### src/rtl/serial_add_pkg.sv
// serial_add_pkg: shared state encoding, slice width and beat-count helper
package serial_add_pkg;
   typedef enum logic [1:0] {IDLE = 2'b00, RUN = 2'b01, DONE = 2'b10} state_t;
   localparam int SLICE_W = 2;
   function automatic int beats(input int width);
      return width / SLICE_W;
   endfunction
endpackage

### src/rtl/add_slice2.sv
// add_slice2: combinational 2-bit ripple slice exposing its internal carry
module add_slice2 (
   input  logic [1:0] A,
   input  logic [1:0] B,
   input  logic       CI,
   output logic [1:0] S,
   output logic       CO,
   output logic       C1
);
   assign S[0] = A[0] ^ B[0] ^ CI;
   assign C1   = (A[0] & B[0]) | (CI & (A[0] ^ B[0]));
   assign S[1] = A[1] ^ B[1] ^ C1;
   assign CO   = (A[1] & B[1]) | (C1 & (A[1] ^ B[1]));
endmodule

### src/rtl/serial_add2_seq.sv
// serial_add2_seq: multi-beat adder, 2 bits per cycle with registered carry; SIGNED_OVF_EN adds OVF
import serial_add_pkg::*;
module serial_add2_seq #(
   parameter int WIDTH = 8
) (
   input  logic             CLK,
   input  logic             RESET,
   input  logic             I_VALID,
   output logic             I_READY,
   input  logic [WIDTH-1:0] I0,
   input  logic [WIDTH-1:0] I1,
   input  logic             CIN,
   output logic             O_VALID,
   input  logic             O_READY,
   output logic [WIDTH-1:0] O,
   output logic             COUT
`ifdef SIGNED_OVF_EN
   ,output logic            OVF
`endif
);
   localparam int NB = beats(WIDTH);
   localparam int CW = (NB > 1) ? $clog2(NB) : 1;
   if (WIDTH < 2 || WIDTH % 2 != 0) begin : g_bad_width
      $error("serial_add2_seq: WIDTH must be even and >= 2");
   end
   state_t state, state_nx;
   logic [CW-1:0] cnt;
   logic [WIDTH-1:0] a_q, b_q, o_q, o_nx;
   logic carry, cout_q, co, last;
   logic [1:0] s;
`ifdef SIGNED_OVF_EN
   logic c1, ovf_q;
   assign OVF = ovf_q;
`endif
   add_slice2 u_slice (
      .A  (a_q[1:0]),
      .B  (b_q[1:0]),
      .CI (carry),
      .S  (s),
      .CO (co),
`ifdef SIGNED_OVF_EN
      .C1 (c1)
`else
      .C1 ()
`endif
   );
   if (WIDTH == SLICE_W) begin : g_one_beat
      assign o_nx = s;
   end else begin : g_multi_beat
      assign o_nx = {s, o_q[WIDTH-1:SLICE_W]};
   end
   assign last    = cnt == CW'(NB - 1);
   assign I_READY = state == IDLE;
   assign O_VALID = state == DONE;
   assign O       = o_q;
   assign COUT    = cout_q;
   // state register
   always_ff @(posedge CLK) begin
      state <= RESET ? IDLE : state_nx;
   end
   // next state: accept in IDLE, count beats in RUN, wait for consumer in DONE
   always_comb begin
      state_nx = state;
      if (state == IDLE && I_VALID) state_nx = RUN;
      if (state == RUN && last) state_nx = DONE;
      if (state == DONE && O_READY) state_nx = IDLE;
   end
   // datapath: latch operands on accept, then shift one slice per RUN beat
   always_ff @(posedge CLK) begin
      if (RESET) begin
         a_q    <= '0;
         b_q    <= '0;
         o_q    <= '0;
         carry  <= 1'b0;
         cout_q <= 1'b0;
         cnt    <= '0;
`ifdef SIGNED_OVF_EN
         ovf_q  <= 1'b0;
`endif
      end else if (state == IDLE && I_VALID) begin
         a_q   <= I0;
         b_q   <= I1;
         carry <= CIN;
         cnt   <= '0;
      end else if (state == RUN) begin
         a_q   <= a_q >> SLICE_W;
         b_q   <= b_q >> SLICE_W;
         o_q   <= o_nx;
         carry <= co;
         cnt   <= cnt + CW'(1);
         if (last) begin
            cout_q <= co;
`ifdef SIGNED_OVF_EN
            ovf_q  <= c1 ^ co;
`endif
         end
      end
   end
endmodule

### config.mk
export PLATFORM = asap7
export DESIGN_NAME = serial_add2_seq
export DESIGN_NICKNAME = d
export VERILOG_FILES = /design/src/rtl/serial_add_pkg.sv /design/src/rtl/add_slice2.sv /design/src/rtl/serial_add2_seq.sv
export SDC_FILE = /design/constraint.sdc
export NUM_CORES = 1
export LEC_CHECK = 0
export ABC_AREA = 0
export ABC_CLOCK_PERIOD_IN_PS = 320
export BUFFER_PORTS_ARGS = -buffer_cell BUFx4_ASAP7_75t_R
export CAP_MARGIN = 20
export CELL_PAD_IN_SITES_DETAIL_PLACEMENT = 1
export CELL_PAD_IN_SITES_GLOBAL_PLACEMENT = 1
export CORE_ASPECT_RATIO = 1.5
export CORE_MARGIN = 1
export CORE_UTILIZATION = 47
export CORNER = TC
export DETAILED_ROUTE_END_ITERATION = 8
export HOLD_SLACK_MARGIN = 10.0
export MAX_ROUTING_LAYER = M5
export PLACE_DENSITY = 0.93
export SETUP_SLACK_MARGIN = 10.0
export SKIP_CTS_REPAIR_TIMING = 1
export SLEW_MARGIN = 40
export SYNTH_ARGS = -nofsm -noshare
export SYNTH_HDL_FRONTEND = slang
export SYNTH_SLANG_ARGS = --single-unit
### constraint.sdc
# times in ps, capacitances in fF
create_clock -name CLK -period 320 [get_ports CLK]
set_input_delay 0 -clock CLK [delete_from_list [all_inputs] [get_ports CLK]]
set_output_delay 0 -clock CLK [all_outputs]
set_load 10 [all_outputs]
### asap7_excerpts/config.mk
# Excerpt of asap7/config.mk
# The design's config.mk overrides what is set with ?=.
export DONT_USE_CELLS          = *x1p*_ASAP7* *xp*_ASAP7*
export DONT_USE_CELLS          += SDF* ICG*
export IO_PLACER_H             ?= M4
export IO_PLACER_V             ?= M5
export MIN_ROUTING_LAYER       ?= M2
export MIN_CLK_ROUTING_LAYER   ?= M4
export MAX_ROUTING_LAYER       ?= M7
### asap7_excerpts/tech.lef
# Excerpt of asap7/lef/asap7_tech_1x_201209.lef
LAYER M2
  TYPE ROUTING ;
  DIRECTION HORIZONTAL ;
  WIDTH 0.018 ;
  PITCH 0.045 0.036 ;
END M2
LAYER M3
  TYPE ROUTING ;
  DIRECTION VERTICAL ;
  PITCH 0.036 ;
  WIDTH 0.018 ;
END M3
LAYER M4
  TYPE ROUTING ;
  DIRECTION HORIZONTAL ;
  PITCH 0.048 ;
  WIDTH 0.024 ;
END M4
LAYER M5
  TYPE ROUTING ;
  DIRECTION VERTICAL ;
  PITCH 0.048 ;
  WIDTH 0.024 ;
END M5
LAYER M6
  TYPE ROUTING ;
  DIRECTION HORIZONTAL ;
  PITCH 0.064 ;
  WIDTH 0.032 ;
END M6
LAYER M7
  TYPE ROUTING ;
  DIRECTION VERTICAL ;
  PITCH 0.064 ;
  WIDTH 0.032 ;
  TYPE ROUTING ;
  DIRECTION VERTICAL ;
END M7
# Excerpt of asap7/lef/asap7sc7p5t_28_R_1x_220121a.lef
SITE asap7sc7p5t
  CLASS CORE ;
  SIZE 0.054 BY 0.270 ;
END asap7sc7p5t
### asap7_excerpts/setRC.tcl
# Excerpt of asap7/setRC.tcl
# kohm/um and fF/um, for estimates until the routed wires are extracted.
set_layer_rc -layer M2 -resistance 4.62311E-02 -capacitance 1.84542E-01
set_layer_rc -layer M3 -resistance 3.63251E-02 -capacitance 1.53955E-01
set_layer_rc -layer M4 -resistance 2.03083E-02 -capacitance 1.89434E-01
set_layer_rc -layer M5 -resistance 1.93005E-02 -capacitance 1.71593E-01
set_layer_rc -layer M6 -resistance 1.18619E-02 -capacitance 1.76146E-01
set_layer_rc -layer M7 -resistance 1.25311E-02 -capacitance 1.47030E-01
set_wire_rc -signal -resistance 3.23151E-02 -capacitance 1.73323E-01
set_wire_rc -clock -resistance 5.13971E-02 -capacitance 1.44549E-01
### asap7_excerpts/cells.lib
/* Parts of the Liberty data used for synthesis and timing (excerpt, values as in the source). It
   holds, for a selection of cell families, the type with the most instances after synthesis of the
   first run. It also covers part of the worst setup path after synthesis of the first run. Some of
   that path's arcs have their delay table, in full. Of an arc's conditions, only those that set its
   delay on the path are kept. All files have the units and conditions of the first. Everything else
   is left out. */
/* asap7/lib/NLDM/asap7sc7p5t_INVBUF_RVT_TT_nldm_220122.lib.gz */
library (asap7sc7p5t_INVBUF_RVT_TT_nldm_211120) {
  delay_model : table_lookup;
  capacitive_load_unit (1,ff);
  leakage_power_unit : "1pW";
  time_unit : "1ps";
  voltage_unit : "1V";
  nom_temperature : 25;
  nom_voltage : 0.7;
  operating_conditions (PVT_0P7V_25C) {
    process : 1;
    temperature : 25;
    voltage : 0.7;
  }
  lu_table_template (delay_template_7x7_x1) {
    variable_1 : input_net_transition;
    variable_2 : total_output_net_capacitance;
  }
  cell (INVx1_ASAP7_75t_R) {
    area : 0.04374;
    leakage_power () {
      value : 51.1588;
    }
    pin (Y) {
      direction : output;
      function : "!A";
      max_capacitance : 46.08;
      timing () {
        related_pin : "A";
        timing_sense : negative_unate;
        timing_type : combinational;
        cell_rise (delay_template_7x7_x1) {
          index_1 ("5, 10, 20, 40, 80, 160, 320");
          index_2 ("0.72, 1.44, 2.88, 5.76, 11.52, 23.04, 46.08");
          values ( \
            "6.90715, 9.84125, 15.5755, 26.9756, 49.6911, 95.0852, 185.841", \
            "8.69936, 11.6159, 17.3129, 28.738, 51.4415, 96.774, 187.526", \
            "11.5932, 15.2686, 21.1646, 32.4575, 55.0418, 100.506, 191.151", \
            "15.6899, 20.6986, 28.2361, 39.9619, 62.513, 107.798, 198.791", \
            "21.0838, 28.1233, 38.7407, 54.3196, 77.9532, 123.03, 213.516", \
            "28.5652, 38.3047, 53.061, 74.7708, 106.1, 154.007, 243.749", \
            "38.8422, 52.0426, 72.259, 102.852, 146.785, 210.057, 305.864" \
          );
        }
      }
    }
    pin (A) {
      direction : input;
      capacitance : 0.619928;
    }
  }
}
/* asap7/lib/NLDM/asap7sc7p5t_SEQ_RVT_TT_nldm_220123.lib */
library (asap7sc7p5t_SEQ_RVT_TT_nldm_220123) {
  lu_table_template (delay_template_7x7) {
    variable_1 : input_net_transition;
    variable_2 : total_output_net_capacitance;
  }
  cell (DFFHQNx1_ASAP7_75t_R) {
    area : 0.2916;
    leakage_power () {
      value : 229.737;
    }
    pin (QN) {
      direction : output;
      function : "IQN";
      max_capacitance : 46.08;
      timing () {
        related_pin : "CLK";
        timing_sense : non_unate;
        timing_type : rising_edge;
        cell_fall (delay_template_7x7) {
          index_1 ("5, 10, 20, 40, 80, 160, 320");
          index_2 ("0.72, 1.44, 2.88, 5.76, 11.52, 23.04, 46.08");
          values ( \
            "45.3965, 50.6291, 58.9449, 71.3712, 92.0028, 130.155, 205.035", \
            "47.1353, 52.3665, 60.6831, 73.1098, 93.7363, 131.906, 206.78", \
            "50.4067, 55.6394, 63.9543, 76.3841, 97.0178, 135.181, 210.049", \
            "56.0443, 61.2689, 69.5821, 82.014, 102.663, 140.816, 215.688", \
            "63.7522, 69.0054, 77.3232, 89.7627, 110.403, 148.556, 223.446", \
            "74.2208, 79.4393, 87.7537, 100.194, 120.85, 159.017, 233.905", \
            "88.24, 93.4425, 101.744, 114.199, 134.848, 173.039, 247.907" \
          );
        }
      }
    }
    pin (CLK) {
      direction : input;
      capacitance : 0.474736;
    }
    pin (D) {
      direction : input;
      capacitance : 0.558822;
    }
    ff (IQN,IQNN) {
      clocked_on : "CLK";
      next_state : "!D";
    }
  }
}
/* asap7/lib/NLDM/asap7sc7p5t_SIMPLE_RVT_TT_nldm_211120.lib.gz */
library (asap7sc7p5t_SIMPLE_RVT_TT_nldm_211120) {
  lu_table_template (delay_template_7x7_x1) {
    variable_1 : input_net_transition;
    variable_2 : total_output_net_capacitance;
  }
  cell (AND3x1_ASAP7_75t_R) {
    area : 0.08748;
    leakage_power () {
      value : 100.76;
    }
    pin (Y) {
      direction : output;
      function : "(A * B * C)";
      max_capacitance : 46.08;
    }
    pin (A) {
      direction : input;
      capacitance : 0.589755;
    }
    pin (B) {
      direction : input;
      capacitance : 0.553015;
    }
    pin (C) {
      direction : input;
      capacitance : 0.55229;
    }
  }
  cell (FAx1_ASAP7_75t_R) {
    area : 0.20412;
    pin (CON) {
      direction : output;
      function : "(!A * !B) + (!A * !CI) + (!B * !CI)";
      max_capacitance : 46.08;
      timing () {
        related_pin : "CI";
        timing_sense : negative_unate;
        timing_type : combinational;
        when : "(A * !B)";
        cell_fall (delay_template_7x7_x1) {
          index_1 ("5, 10, 20, 40, 80, 160, 320");
          index_2 ("0.72, 1.44, 2.88, 5.76, 11.52, 23.04, 46.08");
          values ( \
            "14.1164, 18.3907, 26.7797, 43.4338, 76.6163, 142.876, 275.386", \
            "15.781, 20.0678, 28.4641, 45.1133, 78.242, 144.532, 277.067", \
            "18.8853, 23.1991, 31.6901, 48.2413, 81.5051, 147.708, 280.161", \
            "24.4416, 29.6789, 38.1638, 54.9147, 88.1026, 154.165, 286.558", \
            "31.9266, 38.7484, 50.0536, 68.5818, 101.608, 168.002, 300.428", \
            "41.321, 50.6733, 65.5858, 90.7151, 128.481, 194.464, 326.891", \
            "53.2781, 65.7191, 86.0098, 119.375, 171.071, 249.173, 382.006" \
          );
        }
      }
    }
    pin (SN) {
      direction : output;
      function : "(A * B * !CI) + (A * !B * CI) + (!A * B * CI) + (!A * !B * !CI)";
      max_capacitance : 46.08;
    }
    pin (A) {
      direction : input;
      capacitance : 1.82696;
    }
    pin (B) {
      direction : input;
      capacitance : 1.99671;
    }
    pin (CI) {
      direction : input;
      capacitance : 1.49446;
    }
  }
}
=== Yosys cells after proc, flatten, opt, wreduce, memory -nomap -nowiden ===
Cells that the tools add are included.
Widths: inputs -> output; s select.

* Flip-flop bits (word level): 30
* Input bits: 21
* Output and inout bits: 11

* $add $sub $neg: 1
* Equality and inequality tests: 3
* Mux-type cells: 8
* Bitwise operators: 11
* Reduce and logical (&&, ||, !) cells: 11

{| class="wikitable"
|+ Operators by type and width
! kind !! number
|-
| $mux 8 || 4
|-
| $and 1x1->1 || 4
|-
| $eq 2x2->1 const B || 2
|-
| $mux 2 || 2
|-
| $reduce_bool 2->1 || 2
|-
| $reduce_or 2->1 || 2
|-
| $xor 1x1->1 || 4
|-
| $logic_and 1x1->1 || 3
|-
| $reduce_and 3->1 || 1
|-
| $reduce_or 3->1 || 1
|-
| $add 2x1->2 const B || 1
|-
| $eq 2x1->1 const B || 1
|-
| $logic_not 2->1 || 1
|-
| $mux 1 || 2
|-
| $or 1x1->1 || 2
|-
| $reduce_and 2->1 || 1
|-
| $not 1->1 || 1
|}

=== Logic depth before layout (Yosys ltp) ===
Gate-level depths: netlist of the first run.

* Depth in word-level cells: 7
* Gate-level depth with buffers: 7

=== Cells and area by module ===
From an unflattened synthesis of the first run, not the netlist that was laid out.

* Cell total of the unflattened synthesis: 160
* Area, all modules: 20.849 um^2

{| class="wikitable"
|+ Modules (own cells, without submodules)
! module !! instances !! cells an instance !! area an instance (um^2)
|-
| serial_add2_seq || 1 || 154 || 20.150
|-
| add_slice2 || 1 || 6 || 0.700
|}

=== Least setup slack after synthesis of the first run ===
Ideal clock, no wire load.

* Kind: flip-flop to flip-flop
* Start point: reg b_q[0]
* End point: reg carry
* Library setup time: 20.0 ps
* Arrival time: 201.0 ps
* Data required time: 300.0 ps
* Path slack: 99.0 ps
* Cell stages (with the launch flop): 8
* Path buffers: 0
* Clock period less this slack: 221.0 ps
* Cell sequence: DFFHQNx1 > INVx1 > FAx1 > INVx1 > FAx1 > INVx1 > AND3x1 > OA31x2

* Cells in the longest elaborated chain, start to end: 7

{| class="wikitable"
|+ RTL lines
! element !! line !! RTL
|-
| start: declaration || serial_add2_seq.sv:28 || <nowiki>logic [WIDTH-1:0] a_q, b_q, o_q, o_nx;</nowiki>
|-
| start signal: assignment || serial_add2_seq.sv:87 || <nowiki>b_q <= b_q >> SLICE_W;</nowiki>
|-
| $xor 1x1->1 || add_slice2.sv:11 || <nowiki>assign C1 = (A[0] & B[0]) | (CI & (A[0] ^ B[0]));</nowiki>
|-
| $and 1x1->1 || add_slice2.sv:11 ||
|-
| $or 1x1->1 (*) || add_slice2.sv:11 ||
|-
| $and 1x1->1 (*) || add_slice2.sv:13 || <nowiki>assign CO = (A[1] & B[1]) | (C1 & (A[1] ^ B[1]));</nowiki>
|-
| $or 1x1->1 (*) || add_slice2.sv:13 ||
|-
| $mux 1 (*) || serial_add2_seq.sv:85 || <nowiki>end else if (state == RUN) begin</nowiki>
|-
| $mux 1 (*) || serial_add2_seq.sv:80 || <nowiki>end else if (state == IDLE && I_VALID) begin</nowiki>
|-
| end signal: assignment || serial_add2_seq.sv:89 || <nowiki>carry <= co;</nowiki>
|-
| end: declaration || serial_add2_seq.sv:29 || <nowiki>logic carry, cout_q, co, last;</nowiki>
|}

Every way passes the cells marked *; elsewhere a longest branch is shown, timed or not. The select of a mux whose other input is x is not followed.
A chain may end at the register's enable or synchronous reset.

=== Worst setup path after layout of the first run ===
* Start point: reg state[1]
* End point: out O_VALID

* Cells in the longest elaborated chain, start to end: 1

{| class="wikitable"
|+ RTL lines
! element !! line !! RTL
|-
| start: declaration || serial_add2_seq.sv:26 || <nowiki>state_t state, state_nx;</nowiki>
|-
| start signal: assignment || serial_add2_seq.sv:59 || <nowiki>state <= RESET ? IDLE : state_nx;</nowiki>
|-
| $eq 2x2->1 || serial_add2_seq.sv:54 || <nowiki>assign O_VALID = state == DONE;</nowiki>
|-
| end: declaration || serial_add2_seq.sv:13 || <nowiki>output logic O_VALID,</nowiki>
|}

No other way between the ends.

=== Cells and area after synthesis of the first run, for the excerpt's cell types ===
{| class="wikitable"
|+ Cells by type
! cell !! number !! area (um^2)
|-
| INVx1 || 34 || 1.487
|-
| DFFHQNx1 || 30 || 8.748
|-
| AND3x1 || 17 || 1.487
|-
| FAx1 || 2 || 0.408
|-
| types not in the excerpt (22) || 110 || 12.291
|-
| all cells || 193 || 24.422
|}

=== Slew, load and delay along the worst setup path after synthesis of the first run ===
Ideal clock, no wire load.

* Kind: flip-flop to flip-flop
* Launch clock arrival: 0.0 ps

{| class="wikitable"
|+ Arc by arc
! cell !! pins !! transitions !! input transition (ps) !! output load (fF) !! cell delay (ps)
|-
| DFFHQNx1 || CLK to QN || rise to fall || 0.0 || 2.64 || 55.8
|-
| INVx1 || A to Y || fall to rise || 33.3 || 2.00 || 21.6
|-
| FAx1 || B to CON || rise to fall || 25.7 || 0.62 || 21.5
|-
| INVx1 || A to Y || fall to rise || 24.1 || 1.49 || 16.6
|-
| FAx1 || CI to CON || rise to fall || 19.4 || 1.11 || 21.0
|-
| INVx1 || A to Y || fall to rise || 29.4 || 0.55 || 12.5
|-
| AND3x1 || C to Y || rise to rise || 13.6 || 0.87 || 25.7
|-
| OA31x2 || A2 to Y || rise to rise || 14.3 || 0.56 || 26.3
|}

* Arrival time: 201.0 ps
* Data required time: 300.0 ps
* Path slack: 99.0 ps

==> results.txt, run 1 <==
Horiz. Die Dim -> 7.89 um
Core Area -> 50.4 sq um
Synth Instances -> 193
WL M3 -> 283 um
clock transition at the registers of the reported paths -> 27 ps
Worst slew margin -> 0.481
worst reg2reg path depth -> 4
CTS tree -> done
routed wire length -> 514 um
first-pass GRT wire length -> 744 um
largest net degree at the start of global routing -> 28
crit path to -> O_VALID
final slew viol count -> 0
RSZ-0062 raised after global routing -> false
Int Power -> 192 uW
number of DRC markers in iteration 0 -> 50
GPL Wtd Cong -> 0.496
Total Power -> 268 uW
register bit total from synthesis -> 30
Net Sw Frac -> 0.284
Pre-antenna DRT Iters -> 4
Worst Path Required -> 320 ps
most common cell after layout, fill and taps aside -> INVx1
Setup TNS -> 0 ps
Wirelength per Cell -> 1.64 um
Layout Nets -> 271
Final setup viols -> 0
DRC -> 0
Register-to-Register Setup Slack -> 65 ps
crit path kind -> reg2out
Num CTS Buffers -> 5
Worst Hold Class -> in2reg
worst setup path start -> state[1]
die area -> 85.4 sq um
Worst-Skew Late Latency -> 50 ps
via count -> 1831
clock network power share -> 0.281
row count -> 32
gr usage total -> 0.0914
clock tree root buffer cell -> BUFx2
Peak VDD IR -> 0.00434 V
Post-Layout Cell Count -> 313
critical path capture point type -> output pin
number of global-route vias before repair -> 1716
Max clock buf depth -> 2
Mean Syn Cell Area -> 0.127 sq um
Combinational Power Share -> 0.256
Max-Cap Viols -> 0
fmax -> 3.75 GHz
CP arrival -> 267 ps
M4 WL -> 28 um
Synth Warn # -> 1
antenna cells -> 0
Cell Chain, Critical Path -> INVx2 -> AND2x2 -> BUFx4
final worst path period share -> 0.834
fin crit period -> 267 ps
area grow syn2layout -> 26.9%
sw power -> 76.2 uW
antenna-violating nets left -> 0
DP Wirelength -> 343 um
vias per cell -> 5.85
Port Buf Inserts -> 31
Max stage delay on crit path -> 109 ps
Worst setup SP type -> flop
Clock Sinks -> 30
htree depth -> 2
slowest CP cell -> DFFHQNx2
total gr overflow -> 0
critical path fanouts, max -> 23
PD cells -> 8660 nW/um^2
Setup Skew -> 3.85 ps
WHS -> 14.3 ps
post-route worst setup slack -> 53.2 ps
Sequential Power Share -> 0.464
Initial Util -> 0.485
Setup WS pre-CTS -> 75.1 ps
worst reg2reg startpoint -> state[1]
placed cells -> 279
actual slew at the worst max-slew pin -> 166 ps
area of the mapped netlist -> 24.4 sq um
Distinct cells, synth -> 26
Seq/Total Area, Yosys -> 0.358
synthesized net count -> 216
status -> complete, no violations
most frequent cells in the layout -> INVx1, BUFx2, BUFx4, DFFHQNx1, AND3x1
die height -> 10.8 um
share of cells above drive strength 1 -> 0.462
r2r endpoint -> COUT
M2 Routed Length -> 174 um
Final Hold Fails -> 0
Leak -> 0.0266 uW
Ports -> 32
==> power groups by stage <==
| stage | clock [uW] | sequential, uW | combinational [uW] |
|---|---|---|---|
| after floorplan | 0 | 128 | 51.0 |
| after global placement | 0 | 129 | 62.6 |
| after detailed placement | 0 | 129 | 63.4 |
| after CTS | 75.3 | 124 | 63.6 |
| after global routing | 78.8 | 125 | 71.3 |
| final | 75.3 | 124 | 68.6 |
==> metal layers <==
layer / vias up / GRT usage / share of wire
M1: 755 / - / -
M2: 977 / 0.128 / 0.34
M3: 71 / 0.155 / 0.55
M4: 28 / 0.0246 / 0.054
M5: 0 / 0.0321 / 0.053
M6: 0 / - / 0
M7: - / - / 0
==> synthesized netlist by cell type, drive strengths merged <==
cell,n,area (sq um)
OA31,7,1.53
AND2,13,1.14
FA,2,0.408
OR4,1,0.102
DFFHQN,30,8.75
OR3,7,0.612
AO21,16,1.40
BUF,14,1.56
AOI211,5,0.875
OA211,8,0.933
AND3,18,1.69
INV,35,1.55
AO31,1,0.233
OA21,12,1.22
AO32,6,0.700
NOR2,15,1.37
OAI22,1,0.146
AND5,1,0.117
NAND2,1,0.0875
==> logic make-up after synthesis <==
kind of cell / share of synthesized area
AO/OA/AOI/OAI: 0.288
adder cells (fa/ha/maj): 0.0167
buffers and inverters: 0.127
flip-flops: 0.358
AND/OR/NAND/NOR: 0.210
==> worst min-delay path by stage <==
stage / cells past startpoint / slack [ps] / start / end
finish: 4 / 14 / I1[7] / b_q[7]
CTS: 2 / -35 / RESET / COUT
detailed placement: 2 / 23 / RESET / COUT
global placement: 2 / 24 / RESET / COUT
global route: 4 / 11 / I1[7] / b_q[7]
floorplan: 1 / -4 / RESET / COUT
==> sequential cells by signal, indices dropped and copies added, names as in the netlist <==
signal  flops
O           8
a_q         8
b_q         8
cnt         2
state       2
COUT        1
carry       1
==> metrics by stage <==
stage | cell area, sq um | utilization
after floorplan | 24.4 | -
final | 31.0 | 0.615
after global routing | 31.0 | 0.615
after detailed placement | 28.3 | 0.563
after CTS | 29.1 | 0.578
after global placement | 28.3 | 0.563
==> critical path, delay by kind of cell, from the launching register on <==
kind / cells / cell delay [ps]
flip-flops: 1 / 109
AND/OR/NAND/NOR: 1 / 29
buffers and inverters: 2 / 77
==> layout make-up <==
cell class	instances	area (sq um)
Sequential cell	30	8.76
Multi-Input combinational cell	114	12.6
Tap cell	64	1.87
Timing Repair Buffer	62	5.50
Inverter	35	1.55
Fill cell	400	19.4
Clock buffer	8	0.758
No activity file was read; power rests on OpenSTA's default activity.
==> run 2, diff against run 1 <==
--- a/config.mk
+++ b/config.mk
@@ -6,19 +6,19 @@
 export NUM_CORES = 1
 export LEC_CHECK = 0
 export ABC_AREA = 0
-export ABC_CLOCK_PERIOD_IN_PS = 320
+export ABC_CLOCK_PERIOD_IN_PS = 220
 export BUFFER_PORTS_ARGS = -buffer_cell BUFx4_ASAP7_75t_R
 export CAP_MARGIN = 20
 export CELL_PAD_IN_SITES_DETAIL_PLACEMENT = 1
 export CELL_PAD_IN_SITES_GLOBAL_PLACEMENT = 1
 export CORE_ASPECT_RATIO = 1.5
 export CORE_MARGIN = 1
-export CORE_UTILIZATION = 47
+export CORE_UTILIZATION = 40
 export CORNER = TC
 export DETAILED_ROUTE_END_ITERATION = 8
 export HOLD_SLACK_MARGIN = 10.0
 export MAX_ROUTING_LAYER = M5
-export PLACE_DENSITY = 0.93
+export PLACE_DENSITY = 0.86
 export SETUP_SLACK_MARGIN = 10.0
 export SKIP_CTS_REPAIR_TIMING = 1
 export SLEW_MARGIN = 40
==> constraint.sdc (replaced) <==
# times in ps, capacitances in fF
create_clock -name CLK -period 220 [get_ports CLK]
set_input_delay 0 -clock CLK [delete_from_list [all_inputs] [get_ports CLK]]
set_output_delay 0 -clock CLK [all_outputs]
set_load 10 [all_outputs]
==> run 2 against run 1 <==
Via count up 7.7%. Critical path type is now reg2reg. Global-route usage is 0.80 points lower. The flow now finishes with violations (negative setup slack). Largest power group unchanged. Total power is 49% higher. Register-to-register slack got worse by 70 ps. Clock-buffer cell count stayed put. Flip-flop and latch count unchanged. Non-clock buffer count is 20 higher. Wire length increased by 15%. Clock skew grew 1.5 ps. Largest cell class unchanged. Design area rose by 8.5%. Critical endpoint is now a_q[5].
==> results.txt, run 2 (synthesis results as in run 1) <==
status -> complete, but fails checks (was complete, no violations)
failing checks -> negative setup slack
antenna cells -> 0 (unchanged)
vias per cell -> 5.80 (was 5.85)
largest net degree at the start of global routing -> 31 (was 28)
Max stage delay on crit path -> 82 ps (was 109 ps)
critical path capture point type -> flop (was output pin)
worst reg2reg path depth -> 5 (was 4)
Final setup viols -> 3 (was 0)
Peak VDD IR -> 0.00273 V (was 0.00434 V)
final slew viol count -> 0 (unchanged)
Worst Path Required -> 270 ps (was 320 ps)
antenna-violating nets left -> 0 (unchanged)
actual slew at the worst max-slew pin -> 45.7 ps (was 166 ps)
Total Power -> 400 uW (was 268 uW)
htree depth -> 2 (unchanged)
row count -> 35 (was 32)
Num CTS Buffers -> 5 (unchanged)
Layout Nets -> 292 (was 271)
share of cells above drive strength 1 -> 0.511 (was 0.462)
die height -> 11.6 um (was 10.8 um)
critical path fanouts, max -> 13 (was 23)
crit path kind -> reg2reg (was reg2out)
DRC -> 0 (unchanged)
clock transition at the registers of the reported paths -> 29 ps (was 27 ps)
Leak -> 0.0317 uW (was 0.0266 uW)
crit path buf inv count -> 3 (was 2)
Worst slew margin -> 0.857 (was 0.481)
fin crit period -> 225 ps
routed wire length -> 590 um (was 514 um)
Post-Layout Cell Count -> 340 (was 313)
DP Wirelength -> 361 um (was 343 um)
slowest CP cell -> DFFHQNx2 (unchanged)
hold path endpoint -> b_q[1] (was b_q[7])
CP arrival -> 274 ps (was 267 ps)
Wirelength per Cell -> 1.74 um (was 1.64 um)
clock tree root buffer cell -> BUFx2 (unchanged)
gr usage total -> 0.0833 (was 0.0914)
PD cells -> 11900 nW/um^2 (was 8660 nW/um^2)
Final Hold Fails -> 0 (unchanged)
Worst-Skew Late Latency -> 52 ps (was 50 ps)
via count -> 1972 (was 1831)
GPL Wtd Cong -> 0.500 (was 0.496)
CTS tree -> done (unchanged)
Initial Util -> 0.409 (was 0.485)
Max-Cap Viols -> 0 (unchanged)
r2r endpoint -> a_q[5] (was COUT)
Horiz. Die Dim -> 8.38 um (was 7.89 um)
Ports -> 32 (unchanged)
Cell Chain, Critical Path -> BUFx6f -> BUFx3 -> BUFx4f -> AO21x1 -> AO32x1 (was INVx2 -> AND2x2 -> BUFx4)
Clock Sinks -> 30 (unchanged)
cell family with most CP delay -> buffers and inverters (was flip-flops)
Core Area -> 59.7 sq um (was 50.4 sq um)
RSZ-0062 raised after global routing -> true (was false)
fmax -> 4.45 GHz
Pre-antenna DRT Iters -> 2 (was 4)
post-route worst setup slack -> -4.54 ps (was 53.2 ps)
first-pass GRT wire length -> 782 um (was 744 um)
Worst Hold Depth -> 4 (unchanged)
number of DRC markers in iteration 0 -> 50 (unchanged)
number of global-route vias before repair -> 1783 (was 1716)
area grow syn2layout -> 37.7% (was 26.9%)
final worst path period share -> 1.02
Setup Skew -> 5.35 ps (was 3.85 ps)
Port Buf Inserts -> 31 (unchanged)
hold path start -> I1[1] (was I1[7])
Worst setup SP type -> flop (unchanged)
most frequent cells in the layout -> INVx1, BUFx2, DFFHQNx1, BUFx4, BUFx3 (was INVx1, BUFx2, BUFx4, DFFHQNx1, AND3x1)
die area -> 96.9 sq um (was 85.4 sq um)
Max clock buf depth -> 2 (unchanged)
Register-to-Register Setup Slack -> -5 ps (was 65 ps)
worst reg2reg startpoint -> state[1] (unchanged)
placed cells -> 294 (was 279)
Worst Hold Class -> in2reg (unchanged)
total gr overflow -> 0 (unchanged)
[run 2: changes by cell type in the layout (fill, tap and decap cells not counted), sizes merged]
| cell | before | now |
|---|---|---|
| BUF | 70 | 90 |
| AND3 | 18 | 19 |
[run 2: area by class of cell]
type,instances,area (sq um)
fill,448,26.1
multi-input combinational,115,12.8
inverter,35,1.59
tap,70,2.04
sequential,30,8.76
clock buffer,8,0.758
timing repair buffer,82,7.70
[run 2: worst max-delay path by stage]
stage	start	endpoint	slack [ps]	cells past startpoint
global placement	b_q[0]	carry	7	7
detailed placement	b_q[0]	carry	2	7
global route	state[1]	O_VALID	-11	5
floorplan	b_q[0]	carry	-1	7
finish	state[1]	a_q[5]	-5	5
CTS	state[1]	O_VALID	-45	5
[run 2: power by group]
| part | total, uW | internal, uW | switching (uW) |
|---|---|---|---|
| registers | 181 | 175 | 5.90 |
| logic | 108 | 55.5 | 52.5 |
| clock network | 111 | 54.6 | 56.4 |
[run 2: metal layers]
metal,vias to the layer above,global-route usage,wire length [um]
M2,1080,0.122,207
M1,799,-,-
M6,0,-,0
M3,68,0.139,332
M5,0,0.0272,27
M7,-,-,0
M4,25,0.0215,23
[run 2: stage by stage]
stage / util / area, sq um / worst slack (ps) / hold slack (ps) / setup TNS, ps
CTS: 0.506 / 30.2 / -45.4 / -35.5 / -48.7
global route: 0.563 / 33.6 / -11.0 / 10.3 / -41.0
floorplan: - / 24.4 / -0.969 / -4.31 / -0.969
global placement: 0.494 / 29.5 / 7.06 / 23.4 / 0
detailed placement: 0.494 / 29.5 / 1.63 / 24.6 / 0
finish: 0.563 / 33.6 / -4.54 / 13.5 / -11.8
[run 2: worst min-delay path, cell delays in order]
cell    delay [ps]
BUFx4           22
AND3x1          15
OA21x2          22
OA31x2          23
